$ cat config.mk
export PLATFORM = ihp-sg13g2
export DESIGN_NAME = player_bullet_controller
export DESIGN_NICKNAME = d
export VERILOG_FILES = /design/src/rtl/player_bullet_controller.sv
export SDC_FILE = /design/constraint.sdc
export NUM_CORES = 1
export LEC_CHECK = 0
export BUFFER_PORTS_ARGS = -buffer_cell sg13g2_buf_4
export CAP_MARGIN = 20
export CORE_ASPECT_RATIO = 2
export CORE_MARGIN = 25
export CORE_UTILIZATION = 30
export DETAILED_ROUTE_END_ITERATION = 10
export PLACE_DENSITY = 0.59
export RECOVER_POWER = 25
export SLEW_MARGIN = 20
export SYNTH_ARGS = -nofsm -noshare
export SYNTH_HDL_FRONTEND = slang
export SYNTH_HIERARCHICAL = 1
export SYNTH_SLANG_ARGS = --single-unit
$ cat constraint.sdc
create_clock -name clk25 -period 1.8 [get_ports clk25]
set_input_delay 0.36 -clock clk25 [delete_from_list [all_inputs] [get_ports clk25]]
set_output_delay 0.36 -clock clk25 [all_outputs]
set_load 0.005 [all_outputs]
$ cat src/rtl/player_bullet_controller.sv
// Player bullet pool: eight registered slots, fire edge detection with a
// cooldown, upward movement on a divided tick, and per-slot hit clearing.

// One bullet slot: spawn, move on tick, retire on hit or at the screen top.
module bullet_slot #(
   parameter int SPEED = 4
) (
   input  logic       clk25,
   input  logic       rst,
   input  logic       clear,
   input  logic       tick,
   input  logic       hit,
   input  logic       spawn,
   input  logic [9:0] spawn_x,
   input  logic [9:0] spawn_y,
   output logic [9:0] x,
   output logic [9:0] y,
   output logic       active
);
   localparam logic [9:0] SPD = 10'(SPEED);

   // Slot state; a hit beats movement, and x/y hold their last value once retired.
   always_ff @(posedge clk25) begin
      if (rst) begin
         x      <= '0;
         y      <= '0;
         active <= 1'b0;
      end else if (clear) begin
         active <= 1'b0;
      end else if (spawn) begin
         x      <= spawn_x;
         y      <= spawn_y;
         active <= 1'b1;
      end else if (active) begin
         if (hit)
            active <= 1'b0;
         else if (tick) begin
            if (y >= SPD) y <= y - SPD;
            else          active <= 1'b0;
         end
      end
   end
endmodule

module player_bullet_controller #(
   parameter int MOVE_DIV = 250_000,
   parameter int SPEED    = 4,
   parameter int COOLDOWN = 20
) (
   input  logic        clk25,
   input  logic        rst,
   input  logic        enable,
   input  logic        fire,
   input  logic [9:0]  player_x,
   input  logic [9:0]  player_y,
   input  logic [7:0]  bullet_hit,
   output logic [79:0] bullet_x_flat,
   output logic [79:0] bullet_y_flat,
   output logic [7:0]  bullet_active_flat,
   output logic        shot_fired,
   output logic [3:0]  active_count
);
   localparam int NUM_SLOTS = 8;
   localparam int DIV_W = (MOVE_DIV > 2) ? $clog2(MOVE_DIV) : 1;
   localparam int CD_W  = (COOLDOWN > 0) ? $clog2(COOLDOWN + 1) : 1;

   logic [DIV_W-1:0]     div;
   logic                 tick;
   logic                 fire_q;
   logic                 fire_held_rst;
   logic                 req;
   logic                 accept;
   logic [CD_W-1:0]      cd;
   logic [NUM_SLOTS-1:0] free;
   logic [NUM_SLOTS-1:0] grant;
   logic [9:0]           spawn_x;
   logic [9:0]           spawn_y;
   logic [3:0]           pop;

   assign tick = (div == DIV_W'(MOVE_DIV - 1));

   // Free-running movement divider; runs regardless of enable.
   always_ff @(posedge clk25) begin
      if (rst)       div <= '0;
      else if (tick) div <= '0;
      else           div <= div + DIV_W'(1);
   end

   // Fire edge register. It is cleared by reset, so fire_held_rst remembers
   // that fire was high at the last reset edge; a button held through reset
   // then does not count as a fresh press when reset releases.
   always_ff @(posedge clk25) begin
      if (rst) begin
         fire_q        <= 1'b0;
         fire_held_rst <= fire;
      end else begin
         fire_q        <= fire;
         fire_held_rst <= 1'b0;
      end
   end

   // Slot choice uses flags from the start of the cycle, so a slot retired
   // this cycle only becomes eligible next cycle.
   assign req     = fire & ~fire_q & ~fire_held_rst;
   assign free    = ~bullet_active_flat;
   assign grant   = free & (~free + 8'd1);
   assign accept  = enable & req & (cd == '0) & (|free);
   assign spawn_x = player_x + 10'd12;
   assign spawn_y = (player_y < 10'd8) ? 10'd0 : player_y - 10'd8;

   // Cooldown in ticks: loaded on an accepted shot, counts down on tick.
   always_ff @(posedge clk25) begin
      if (rst || !enable)     cd <= '0;
      else if (accept)        cd <= CD_W'(COOLDOWN);
      else if (tick && cd != '0) cd <= cd - CD_W'(1);
   end

   // Shot pulse, one cycle after acceptance.
   always_ff @(posedge clk25) begin
      if (rst) shot_fired <= 1'b0;
      else     shot_fired <= accept;
   end

   // Popcount of the current flags; the registered copy lags them by a cycle.
   always_comb begin
      pop = '0;
      for (int i = 0; i < NUM_SLOTS; i++) pop = pop + {3'b0, bullet_active_flat[i]};
   end

   // Registered active count.
   always_ff @(posedge clk25) begin
      if (rst) active_count <= '0;
      else     active_count <= pop;
   end

   genvar g;
   generate
      for (g = 0; g < NUM_SLOTS; g++) begin : g_slot
         bullet_slot #(.SPEED(SPEED)) u_slot (
            .clk25   (clk25),
            .rst     (rst),
            .clear   (~enable),
            .tick    (tick),
            .hit     (bullet_hit[g]),
            .spawn   (accept & grant[g]),
            .spawn_x (spawn_x),
            .spawn_y (spawn_y),
            .x       (bullet_x_flat[g*10 +: 10]),
            .y       (bullet_y_flat[g*10 +: 10]),
            .active  (bullet_active_flat[g])
         );
      end
   endgenerate
endmodule

# Yosys cells after proc, flatten, opt, wreduce, memory -nomap -nowiden
# Index checks and enable logic that the tools add are counted.
[classes] addsub=20 eq_ne=9 bitwise=19 reduce_logical=50 n_mux=83 n_lt_le_gt_ge=9
[ops] operator="10-bit 2-to-1 mux" count=41
[ops] operator="10-bit by 3-bit greater-or-equal comparator with 1-bit output (second input constant)" count=8
[ops] operator="10-bit by 3-bit subtractor with 10-bit output (second input constant)" count=8
[ops] operator="2-bit nonzero test" count=25
[ops] operator="1-bit 2-to-1 mux" count=40
[ops] operator="5-bit AND reduction" count=8
[ops] operator="18-bit by 1-bit adder with 18-bit output (second input constant)" count=1
[ops] operator="18-bit equality test (second input constant)" count=1
[ops] operator="4-bit by 1-bit adder with 4-bit output" count=4
[ops] operator="2-bit by 1-bit inequality test with 1-bit output (second input constant)" count=8
[ops] operator="8-bit inverter" count=2
[ops] operator="2-bit AND reduction" count=8
[ops] operator="1-bit AND" count=13
[ops] operator="10-bit by 4-bit adder with 10-bit output (second input constant)" count=1
[ops] operator="10-bit by 4-bit less-than comparator with 1-bit output (second input constant)" count=1
[ops] operator="5-bit 2-to-1 mux" count=2
[ops] operator="10-bit by 4-bit subtractor with 10-bit output (second input constant)" count=1
[ops] operator="8-bit by 1-bit adder with 8-bit output (second input constant)" count=1
[ops] operator="8-bit AND" count=1
[ops] operator="8-bit OR reduction" count=1
[ops] operator="2-bit OR reduction" count=3
[ops] operator="5-bit logical NOT" count=1
[ops] operator="5-bit nonzero test" count=1
[ops] operator="5-bit by 1-bit subtractor with 5-bit output (second input constant)" count=1
[ops] operator="other kinds (7)" count=9
[totals] output_inout_bits=173 ff_bits=198

# Depth between registers and ports, before layout
# Gate-level depths: netlist of the first run.
[depth] depth_word=9 depth_mapped=11 ltp_nobuf=9

# Cells and area by module
# Netlist of the first run, hierarchy kept.
[by_module_without_submodules] module="bullet_slot" cells_each=131 instances=8 area_each_um2=2010.3
[by_module_without_submodules] module="player_bullet_controller" cells_each=238 instances=1 area_each_um2=3525.4

# Worst setup path before layout of the first run
# OpenSTA, ideal clock, no wires.
[synth_timing] kind="reg-to-reg" startpoint="reg cd[0]" endpoint="reg g_slot[5].u_slot.x[5]" arrival_ns=1.548 setup_time_ns=0.126 setup_slack_ns=0.126 path_stages_with_launch=11 cell_sequence="dfrbpq_1 > or4_1 > nor4_2 > nand2b_1 > nor4_1 > buf_2 > inv_1 > nor2_2 > buf_2 > nand2_1 > a21oi_1"
[synth_via] elab_chain_cells=5
[synth_rtl] item="from (decl)" line_no="73" rtl="logic [CD_W-1:0] cd;"
[synth_rtl] item="from (signal assigned)" line_no="114" rtl="else if (accept) cd <= CD_W'(COOLDOWN);"
[synth_rtl] item="from (signal assigned)" line_no="115" rtl="else if (tick && cd != '0) cd <= cd - CD_W'(1);"
[synth_rtl] item="5-bit logical NOT" line_no="107" rtl="assign accept = enable & req & (cd == '0) & (|free);"
[synth_rtl] item="1-bit AND (2 in a row)" line_no="107"
[synth_rtl] item="1-bit AND" line_no="145" rtl=".spawn (accept & grant[g]),"
[synth_rtl] item="2-bit AND reduction (no line)"
[synth_rtl] item="to (signal assigned)" line_no="31" rtl="x <= spawn_x;"
[synth_rtl] item="to (decl)" line_no="16" rtl="output logic [9:0] x,"
# Every way passes these cells.
# A chain may end at the register's enable or synchronous reset.

# Final worst setup path of the first run
[layout_timing] startpoint="reg cd[1]" endpoint="reg g_slot[7].u_slot.y[9]"
[layout_via] elab_chain_cells=6
[layout_rtl] item="5-bit logical NOT (*)" line_no="107"
[layout_rtl] item="1-bit AND (*) (2 in a row)" line_no="107"
[layout_rtl] item="1-bit AND (*)" line_no="145"
[layout_rtl] item="2-bit by 1-bit inequality test with 1-bit output (no line) or 2-bit nonzero test (tied branches)"
[layout_rtl] item="5-bit AND reduction (no line)"
[layout_rtl] item="to (signal assigned)" line_no="32" rtl="y <= spawn_y;"
[layout_rtl] item="to (signal assigned)" line_no="38" rtl="if (y >= SPD) y <= y - SPD;"
[layout_rtl] item="to (decl)" line_no="17" rtl="output logic [9:0] y,"
# Every way passes the cells marked *; elsewhere a longest branch is shown, timed or not.

==> summary.md, run 1 <==
| Metric | Value |
|---|---|
| Status | finished, violations left |
| CTS Hold Bufs | 0 |
| XOR/XNOR Fraction of Synth Area | 0.0274 |
| Simple-gate area share of the yosys netlist | 0.260 |
| I/O Pins | 205 |
| Clock Skews | 8.99 ps |
| Mapped cell area | 19,600 um^2 |
| Worst skew pair latency | 300 ps |
| Clock-pin slew on the worst setup and hold paths | 20 ps |
| Commonest cells after routing, fill and taps aside | nand2_1 (247), tiehi (198), dfrbpq_1 (197) |
| Area share of the largest cell type after synthesis | 0.495 |
| Total wire length | 56.6 mm |
| Root Driver | buf_16 |
| Mapped Cells | 1,286 |
| Maxcap violations | 0 |
| Die extent in y | 412 um |
| GRT Residual Overflow | 0 |
| Failing checks | fanout limit |
| Port buffer count | 204 |
| GRT Total Usage | 0.0775 |
| Fin crit share | 0.971 |
| Post-synthesis mux area share | 0.0176 |
| Complex-gate fraction of the synthesized area | 0.163 |
| Vias per inst | 5.76 |
| Fmax | 572 MHz |
| Yosys cell types | 35 |
| Die area | 95,000 um^2 |
| Largest family of logic cells by synthesized area | simple AND/OR/NAND/NOR gates |
| First-pass GRT wire length | 82.4 mm |
| Initial antenna violation count | 0 |
| Core ar. | 64,600 um^2 |
| Initial DRT Pass Iterations | 5 |
| Metal2 WL | 30.6 mm |
| Vias in the first global route | 10,625 |
| Clock sink count | 198 |
| Min-delay worst type | reg2reg |
| CTS tree | done |
| Sequential standard cell area | 9700 um^2 |
| Core Util, Final | 0.428 |
| Crit path kind | reg2reg |
| Worst setup EP type | register |
| Worst Reg-to-Reg Cells | 12 |
| CP arrival | 1920 ps |
| H-tree Lvls | 5 |
| Starting Density | 0.303 |
| Register area share after synthesis | 0.495 |
| Ys flop type | dfrbpq_1 |
| Cts bufs inserted | 49 |
| Via Count | 10,904 |
| Placed cell count | 1,823 |
| Multi-input logic area | 9240 um^2 |
| WL Metal4 | 2.85 mm |
| Hold_ws | 292 ps |
| PD cells | 435 nW/um^2 |
| Fin cells | 1,893 |
| Gpl congestion | 0.541 |
| Fin crit period | 1750 ps |
| Fin. Hold Viols | 0 |
| N_diodes | 0 |
| Crit Path Max Fanout | 7 |
| Leakage power | 2.47 uW |
| Worst VDD drop | 0.00645 V |
| Final setup viols | 0 |
| Number of fill cells in the layout | 4,047 |
| Crit path launch type | register |
| Nets | 1,921 |
| Mean Syn Cell Area | 15.2 um^2 |
| Pin count of the biggest net entering global routing | 17 |
| ANT nets after route | 0 |
| Tap Count | 0 |
| Area Growth Syn to Fin | 41.1% |
| Ys Warns | 11 |
| Number of core rows | 95 |
| Top area cells in the synthesized netlist | dfrbpq_1 (49%), nand2_1 (9.2%), a21oi_1 (9.2%), o21ai_1 (5.2%), nor2_1 (2.5%) |
| Metal3 wire length | 23.2 mm |
| Die W | 231 um |
| Max-fanout violation count | 1 |
| Share of cells above drive strength 1 | 0.163 |
| Final TNS setup | 0 ps |
| DRC violations left | 0 |
| Pins Over Slew Limit | 0 |
| Cell depth of the worst min-delay path | 2 |
| Starting DRT DRC Count | 623 |
| Worst EP required | 1970 ps |
| HPWL Detailed | 45.3 mm |
| Commonest non-fill, non-tap cell in the layout | nand2_1 |
| Synth Register Bits | 198 |
| Worst-Margin Slew | 781 ps |
| Yosys top cell by area | dfrbpq_1 |
| Slew HR | 0.688 |
| CTS Buffer Depth | 3 |
| DR WL/cell | 29.9 um |
-- worst max-delay path, stage by stage (launching register included) --
cell      delay (ps)
dfrbpq_2         190
or4_1            250
nor4_2           160
buf_2            120
nand2_2           70
nor3_2           140
buf_2            140
inv_1             50
nor2_2           120
a21oi_2          100
buf_1            120
o21ai_1          100
o21ai_1           60
-- metal layers --
layer,share of wire,global-route usage,vias to the layer above
Metal1,-,-,5557
Metal2,0.54,0.204,5009
Metal4,0.050,0.00474,4
Metal3,0.41,0.112,334
Metal5,0.00023,0,-
-- through the flow --
step,total power (uW),worst slack (ps),cell area [um^2]
3_5_place_dp,6510,-60.7,25200
3_3_place_gp,6510,-78.6,25200
6_report,12000,52.7,27700
5_1_grt,12400,-34.5,27700
2_1_floorplan,6250,126,21000
4_1_cts,12100,14.1,27500
-- state kept, by name, indices dropped and copies added, names as in the netlist --
signal	count
g_slot.u_slot/x	80
g_slot.u_slot/y	80
div	18
g_slot.u_slot/active	8
cd	5
active_count	4
fire_held_rst	1
fire_q	1
shot_fired	1
-- final cells by class --
class,count,share of cell area
Timing Repair Buffer,415,0.172
Tie cell,198,0.0520
Multi-Input combinational cell,981,0.334
Inverter,46,0.00905
Clock buffer,49,0.0804
Clock inverter,6,0.00118
Sequential cell,198,0.351
-- final timing paths --
kind	to	slack [ps]	startpoint
setup / recovery	g_slot[7].u_slot/y[9]$_SDFFE_PP0P_	50	cd[1]$_SDFFE_PP0P_
setup reg to reg	g_slot[7].u_slot/y[9]$_SDFFE_PP0P_	50	cd[1]$_SDFFE_PP0P_
hold reg to reg	g_slot[1].u_slot/x[4]$_SDFFE_PP0P_	290	g_slot[1].u_slot/x[4]$_SDFFE_PP0P_
hold / removal	g_slot[1].u_slot/x[4]$_SDFFE_PP0P_	290	g_slot[1].u_slot/x[4]$_SDFFE_PP0P_
-- timing repair --
item	4_1_cts	5_1_grt
pin swaps	0	14
gates resized for setup	1	31
setup endpoints to repair	2	141
setup buffers	0	15
-- power breakdown --
group	internal (uW)	switching, uW
clock	3950	1610
sequential	6000	14.1
combinational	152	303
-- synthesized netlist by cell type, drive strengths merged (8+ instances only) --
library cell	n
and3	9
xor2	16
or2	13
and2	30
nor3	57
a22oi	8
nand2	256
nand3b	9
a21oi	206
xnor2	21
tiehi	9
mux2	19
nand2b	32
nor2b	45
dfrbpq	198
buf	52
o21ai	113
nor4	24
a221oi	8
nor2	78
inv	46
or3	8
nand3	13
nand4	9
-- cells by family after synthesis --
logic type,count (synthesis)
AO/OA/AOI/OAI,339
XOR/XNOR,37
buffers and inverters,98
flip-flops,198
multiplexers,19
other,9
AND/OR/NAND/NOR,586
(Power assumes the default switching activity.)
==> run 2, diff against run 1 <==
- CORE_UTILIZATION: 30 -> 57
- PLACE_DENSITY: 0.59 -> 0.94
==> run 2 against run 1 <==
  * Clock skew up 4.4 ps
  * The flow finishes with violations (fanout limit, setup timing)
  * Cell count is 0.85% lower
  * Via count increased by 9.3%
  * Clock power shrank 27%
  * Fmax fell by 7.1%
  * Sequential power about the same
==> summary.md, run 2 (synthesis results as in run 1) <==
| Metric | Value |
|---|---|
| Pin count of the biggest net entering global routing | 17 (unchanged) |
| DR WL/cell | 30.7 um (was 29.9 um) |
| Crit path cell chain | or4_1 -> nor4_2 -> nand2b_2 -> buf_1 -> buf_1 -> nor3_2 -> buf_2 -> buf_4 -> a21oi_1 -> nor3_2 -> a22oi_1 -> a21oi_1 (was or4_1 -> nor4_2 -> buf_2 -> nand2_2 -> nor3_2 -> buf_2 -> inv_1 -> nor2_2 -> a21oi_2 -> buf_1 -> o21ai_1 -> o21ai_1) |
| Worst-Margin Slew | 697 ps (was 781 ps) |
| Tap Count | 0 (unchanged) |
| Failing checks | fanout limit, setup timing (was fanout limit) |
| PD cells | 392 nW/um^2 (was 435 nW/um^2) |
| Gpl congestion | 0.548 (was 0.541) |
| Total wire length | 57.7 mm (was 56.6 mm) |
| FF-to-FF setup slack | -80 ps (was 50 ps) |
| Core ar. | 34,100 um^2 (was 64,600 um^2) |
| CP bufs+invs | 4 (unchanged) |
| Commonest non-fill, non-tap cell in the layout | nand2_1 (unchanged) |
| First-pass GRT wire length | 80.7 mm (was 82.4 mm) |
| WL Metal4 | 8.03 mm (was 2.85 mm) |
| Fmax | 532 MHz (was 572 MHz) |
| Worst EP required | 2050 ps (was 1970 ps) |
| Die extent in y | 312 um (was 412 um) |
| GRT Total Usage | 0.126 (was 0.0775) |
| I/O Pins | 205 (unchanged) |
| DRC violations left | 0 (unchanged) |
| Final setup viols | 19 (was 0) |
| Clock Skews | 13.4 ps (was 8.99 ps) |
| Starting Density | 0.576 (was 0.303) |
| Slew HR | 0.722 (was 0.688) |
| Hold_ws | 215 ps (was 292 ps) |
| Initial antenna violation count | 0 (unchanged) |
| GRT Residual Overflow | 0 (unchanged) |
| Crit path kind | reg2reg (unchanged) |
| Hold Crit Start | fire (was g_slot[1].u_slot/x[4]$_SDFFE_PP0P_) |
| Root Driver | buf_8 (was buf_16) |
| Area Growth Syn to Fin | 36.9% (was 41.1%) |
| Slowest stage delay, CP | 230 ps (was 250 ps) |
| Crit path from | cd[2]$_SDFFE_PP0P_ (was cd[1]$_SDFFE_PP0P_) |
| Crit path launch type | register (unchanged) |
| HPWL Detailed | 41.1 mm (was 45.3 mm) |
| Sequential standard cell area | 9710 um^2 (was 9700 um^2) |
| Largest regs | g_slot.u_slot/x: 80 flops, g_slot.u_slot/y: 80 flops, div: 18 flops (unchanged) |
| Fin crit share | 1.04 (was 0.971) |
| Metal2 WL | 27.6 mm (was 30.6 mm) |
| Cts bufs inserted | 49 (unchanged) |
| Worst setup margin | -80.2 ps (was 52.7 ps) |
| Clock sink count | 198 (unchanged) |
| Port buffer count | 204 (unchanged) |
| Leakage power | 0.646 uW (was 2.47 uW) |
| H-tree Lvls | 5 (unchanged) |
| CP arrival | 2130 ps (was 1920 ps) |
| Die W | 181 um (was 231 um) |
| CTS Buffer Depth | 3 (unchanged) |
| CTS tree | done (unchanged) |
| CP max-delay cell | dfrbpq_1 (was or4_1) |
| Min-delay worst type | in2reg (was reg2reg) |
| Commonest cells after routing, fill and taps aside | nand2_1 (244), tiehi (198), a21oi_1 (195) (was nand2_1 (247), tiehi (198), dfrbpq_1 (197)) |
| Pins Over Slew Limit | 0 (unchanged) |
| Final TNS setup | -395 ps (was 0 ps) |
| Maxcap violations | 0 (unchanged) |
| N_diodes | 0 (unchanged) |
| Worst setup EP type | register (unchanged) |
| Via Count | 11,913 (was 10,904) |
| ANT nets after route | 0 (unchanged) |
| Clock-pin slew on the worst setup and hold paths | 30 ps (was 20 ps) |
| Crit Path Max Fanout | 8 (was 7) |
| Starting DRT DRC Count | 1,255 (was 623) |
| Nets | 1,905 (was 1,921) |
| Number of core rows | 69 (was 95) |
| Number of fill cells in the layout | 1,375 (was 4,047) |
| Worst VDD drop | 0.0157 V (was 0.00645 V) |
| Worst skew pair latency | 380 ps (was 300 ps) |
| Pre-CTS worst setup slack | -108 ps (was -60.7 ps) |
| Vias in the first global route | 10,939 (was 10,625) |
| Vias per inst | 6.35 (was 5.76) |
| Max-fanout violation count | 1 (unchanged) |
| Multi-input logic area | 9290 um^2 (was 9240 um^2) |
| Metal3 wire length | 22.0 mm (was 23.2 mm) |
| Status | finished, violations left (unchanged) |
| Fin crit period | 1880 ps (was 1750 ps) |
| Core Util, Final | 0.788 (was 0.428) |
| Worst flop-to-flop path startpoint | cd[2]$_SDFFE_PP0P_ (was cd[1]$_SDFFE_PP0P_) |
| Fin. Hold Viols | 0 (unchanged) |
| Share of cells above drive strength 1 | 0.168 (was 0.163) |
| RSZ-0062 raised after global routing | true |
| Initial DRT Pass Iterations | 5 (unchanged) |
| Top delay family on crit path | simple AND/OR/NAND/NOR gates (unchanged) |
| Die area | 56,600 um^2 (was 95,000 um^2) |
run 2: cell type report:
cell class                      instances  share of cell area
Tie cell                              198              0.0535
Clock buffer                           49              0.0560
Timing Repair Buffer                  399               0.172
Inverter                               46             0.00953
Sequential cell                       198               0.362
Clock inverter                          6             0.00122
Multi-Input combinational cell        981               0.346
run 2: metal layers:
layer | global-route usage | share of wire
Metal2 | 0.337 | 0.48
Metal3 | 0.167 | 0.38
Metal4 | 0.0200 | 0.14
Metal5 | 0 | 0.0017
run 2: path summary, 6_finish.rpt:
check | depth (start not counted) | endpoint
max | 12 | g_slot[1].u_slot/y[6]$_SDFFE_PP0P_
min | 3 | fire_held_rst$_SDFF_PN0_
max reg2reg | 12 | g_slot[1].u_slot/y[6]$_SDFFE_PP0P_
min reg2reg | 2 | g_slot[6].u_slot/x[9]$_SDFFE_PP0P_
run 2: what timing repair did:
item,4_1_cts,5_1_grt
setup endpoints to repair,34,158
setup buffers,3,15
hold buffers,0,0
gates cloned,0,0
pin swaps,1,16
resized for setup,6,58
run 2: worst min-delay path, stage by stage:
cell and delay (ps):
buf_4 60, buf_1 80, and2_1 70
run 2: report_power, final:
group          total, uW  internal, uW  switching, uW
logic                442           141            301
clock network       4080          2650           1430
registers           6000          5980           14.8
total              10500          8780           1750
run 2: stage by stage:
stage / area, um^2 / total power, uW / cells
after floorplan: 21000 / 6250 / 1475
final: 26800 / 10500 / 1877
after global routing: 26800 / 10700 / 1877
after CTS: 26500 / 10500 / 1862
after detailed placement: 24900 / 6470 / 1804
after global placement: 24900 / 6460 / 1804
==> run 3, diff against run 2 <==
- CELL_PAD_IN_SITES_DETAIL_PLACEMENT: unset -> 0
- CELL_PAD_IN_SITES_GLOBAL_PLACEMENT: unset -> 1
- CORE_UTILIZATION: 57 -> 45
==> run 3 against run 2 <==
  * The run ends with fanout limit unresolved
  * Sequential power about the same
  * Global-route usage down 2.1 points
  * Clock skew down 5.1 ps
  * Sequential share of layout area fell by 1.3 points
  * Via count decreased by 5.7%
  * Combinational power rose by 2%
  * Fmax grew 12%
  * Register-to-register slack improved by 200 ps
  * First-iteration DRC count decreased by 34%
  * Clock-buffer cell count unchanged
  * Routed wire length shrank 6.8%
  * Largest cell class unchanged
  * Highest routed layer is now Metal4
==> summary.md, run 3 (synthesis results as in run 1) <==
| Metric | Value |
|---|---|
| Status | finished, violations left (unchanged) |
| Failing checks | fanout limit (was fanout limit, setup timing) |
| Core ar. | 42,800 um^2 (was 34,100 um^2) |
| Vias in the first global route | 10,790 (was 10,939) |
| Starting DRT DRC Count | 823 (was 1,255) |
| Die extent in y | 345 um (was 312 um) |
| DR WL/cell | 28.3 um (was 30.7 um) |
| Slew HR | 0.692 (was 0.722) |
| CTS Hold Bufs | 0 (unchanged) |
| Final setup viols | 0 (was 19) |
| Initial antenna violation count | 0 (unchanged) |
| Fmax | 594 MHz (was 532 MHz) |
| CTS tree | done (unchanged) |
| Gpl congestion | 0.544 (was 0.548) |
| Area Growth Syn to Fin | 41.8% (was 36.9%) |
| CTS Buffer Depth | 3 (unchanged) |
| DRC violations left | 0 (unchanged) |
| Crit Path Max Fanout | 7 (was 8) |
| GRT Residual Overflow | 0 (unchanged) |
| Total wire length | 53.7 mm (was 57.7 mm) |
| Core Util, Final | 0.650 (was 0.788) |
| RSZ-0062 raised after global routing | true (unchanged) |
| Hold EP | fire_held_rst$_SDFF_PN0_ (unchanged) |
| Worst EP required | 1970 ps (was 2050 ps) |
| H-tree Lvls | 5 (unchanged) |
| Tap Count | 0 (unchanged) |
| Clock-pin slew on the worst setup and hold paths | 20 ps (was 30 ps) |
| FF-to-FF setup slack | 120 ps (was -80 ps) |
| Clock sink count | 198 (unchanged) |
| Commonest cells after routing, fill and taps aside | nand2_1 (248), dfrbpq_1 (198), tiehi (198) (was nand2_1 (244), tiehi (198), a21oi_1 (195)) |
| Die W | 198 um (was 181 um) |
| Fin crit period | 1680 ps (was 1880 ps) |
| Pins Over Slew Limit | 0 (unchanged) |
| Largest regs | g_slot.u_slot/x: 80 flops, g_slot.u_slot/y: 80 flops, div: 18 flops (unchanged) |
| Fin. Hold Viols | 0 (unchanged) |
| R2R Path End | g_slot[3].u_slot/y[6]$_SDFFE_PP0P_ (was g_slot[1].u_slot/y[6]$_SDFFE_PP0P_) |
| Cts bufs inserted | 49 (unchanged) |
| Worst skew pair latency | 300 ps (was 380 ps) |
| GRT Total Usage | 0.105 (was 0.126) |
| Min-delay worst type | in2reg (unchanged) |
| Number of core rows | 77 (was 69) |
| Worst-Margin Slew | 772 ps (was 697 ps) |
| Vias per inst | 5.91 (was 6.35) |
| Nets | 1,929 (was 1,905) |
| Worst Reg-to-Reg Cells | 11 (was 12) |
| Commonest non-fill, non-tap cell in the layout | nand2_1 (unchanged) |
| Maxcap violations | 0 (unchanged) |
| Die area | 68,200 um^2 (was 56,600 um^2) |
| I/O Pins | 205 (unchanged) |
| Via Count | 11,233 (was 11,913) |
| Crit path kind | reg2reg (unchanged) |
| Cell depth of the worst min-delay path | 2 (was 3) |
| ANT nets after route | 0 (unchanged) |
| Worst flop-to-flop path startpoint | cd[1]$_SDFFE_PP0P_ (was cd[2]$_SDFFE_PP0P_) |
| Pin count of the biggest net entering global routing | 17 (unchanged) |
| CP arrival | 1860 ps (was 2130 ps) |
| Fin crit share | 0.935 (was 1.04) |
| Pwr Total | 12,000 uW (was 10,500 uW) |
| N_diodes | 0 (unchanged) |
| Port buffer count | 204 (unchanged) |
| Crit path launch type | register (unchanged) |
| Worst VDD drop | 0.00818 V (was 0.0157 V) |
| Starting Density | 0.459 (was 0.576) |
| First-pass GRT wire length | 79.7 mm (was 80.7 mm) |
| Leakage power | 1.11 uW (was 0.646 uW) |
| Worst setup EP type | register (unchanged) |
| PD cells | 432 nW/um^2 (was 392 nW/um^2) |
| Initial DRT Pass Iterations | 4 (was 5) |
| Root Driver | buf_16 (was buf_8) |
| Max-fanout violation count | 1 (unchanged) |
| HPWL Detailed | 42.5 mm (was 41.1 mm) |
| Share of cells above drive strength 1 | 0.162 (was 0.168) |
| Clock Skews | 8.32 ps (was 13.4 ps) |
| Hold Crit Start | fire (unchanged) |
run 3: what timing repair did:
item                                    CTS  global route
resized for setup                         2            35
endpoints found under the setup margin    2           124
pin swaps                                 0            14
setup buffers                             2             7
run 3: power breakdown:
group	internal, uW	switching, uW
sequential	6000	11.4
clock	3950	1610
combinational	156	293
total	10100	1910
run 3: area by class of cell:
cell class	count	area, um^2
clock inverter	6	32.7
fill	2214	15000
inverter	46	254
clock buffer	49	2220
multi-input combinational	981	9240
timing repair buffer	423	4910
tie	198	1440
sequential	198	9700
run 3: layer usage:
metal	vias up	global-route usage	wire length, um
Metal1	5592	-	-
Metal2	5165	0.283	28600
Metal3	476	0.147	21700
Metal4	0	0.00514	3490
Metal5	-	0	0
run 3: metrics by stage:
step	setup TNS [ps]	hold WS (ps)	setup slack [ps]	cells	cell area (um^2)
5_1_grt	-112	196	-43.7	1901	27800
2_1_floorplan	0	281	126	1475	21000
3_3_place_gp	-315	287	-180	1837	25400
3_5_place_dp	-384	296	-133	1837	25400
6_report	0	221	116	1901	27800
4_1_cts	0	188	15.5	1894	27600
run 3: worst max-delay path: stages, from the launching register on:
cell and delay, ps:
dfrbpq_1 190, or4_1 210, nor4_2 130, nand2b_1 120
buf_4 120, nor4_2 110, buf_2 160, inv_1 70
nor2_2 130, a21oi_2 110, o21ai_1 130, a21oi_1 80
run 3: worst max path at each step:
stage	from	end	slack (ps)	depth (start not counted)
floorplan	cd[0]$_SDFFE_PP0P_	g_slot[5].u_slot/x[5]$_SDFFE_PP0P_	130	10
global placement	fire	g_slot[1].u_slot/y[3]$_SDFFE_PP0P_	-180	13
detailed placement	fire	g_slot[1].u_slot/y[3]$_SDFFE_PP0P_	-130	13
CTS	cd[3]$_SDFFE_PP0P_	g_slot[1].u_slot/y[3]$_SDFFE_PP0P_	20	12
global route	cd[3]$_SDFFE_PP0P_	g_slot[3].u_slot/y[5]$_SDFFE_PP0P_	-40	11
finish	cd[1]$_SDFFE_PP0P_	g_slot[3].u_slot/y[6]$_SDFFE_PP0P_	120	11
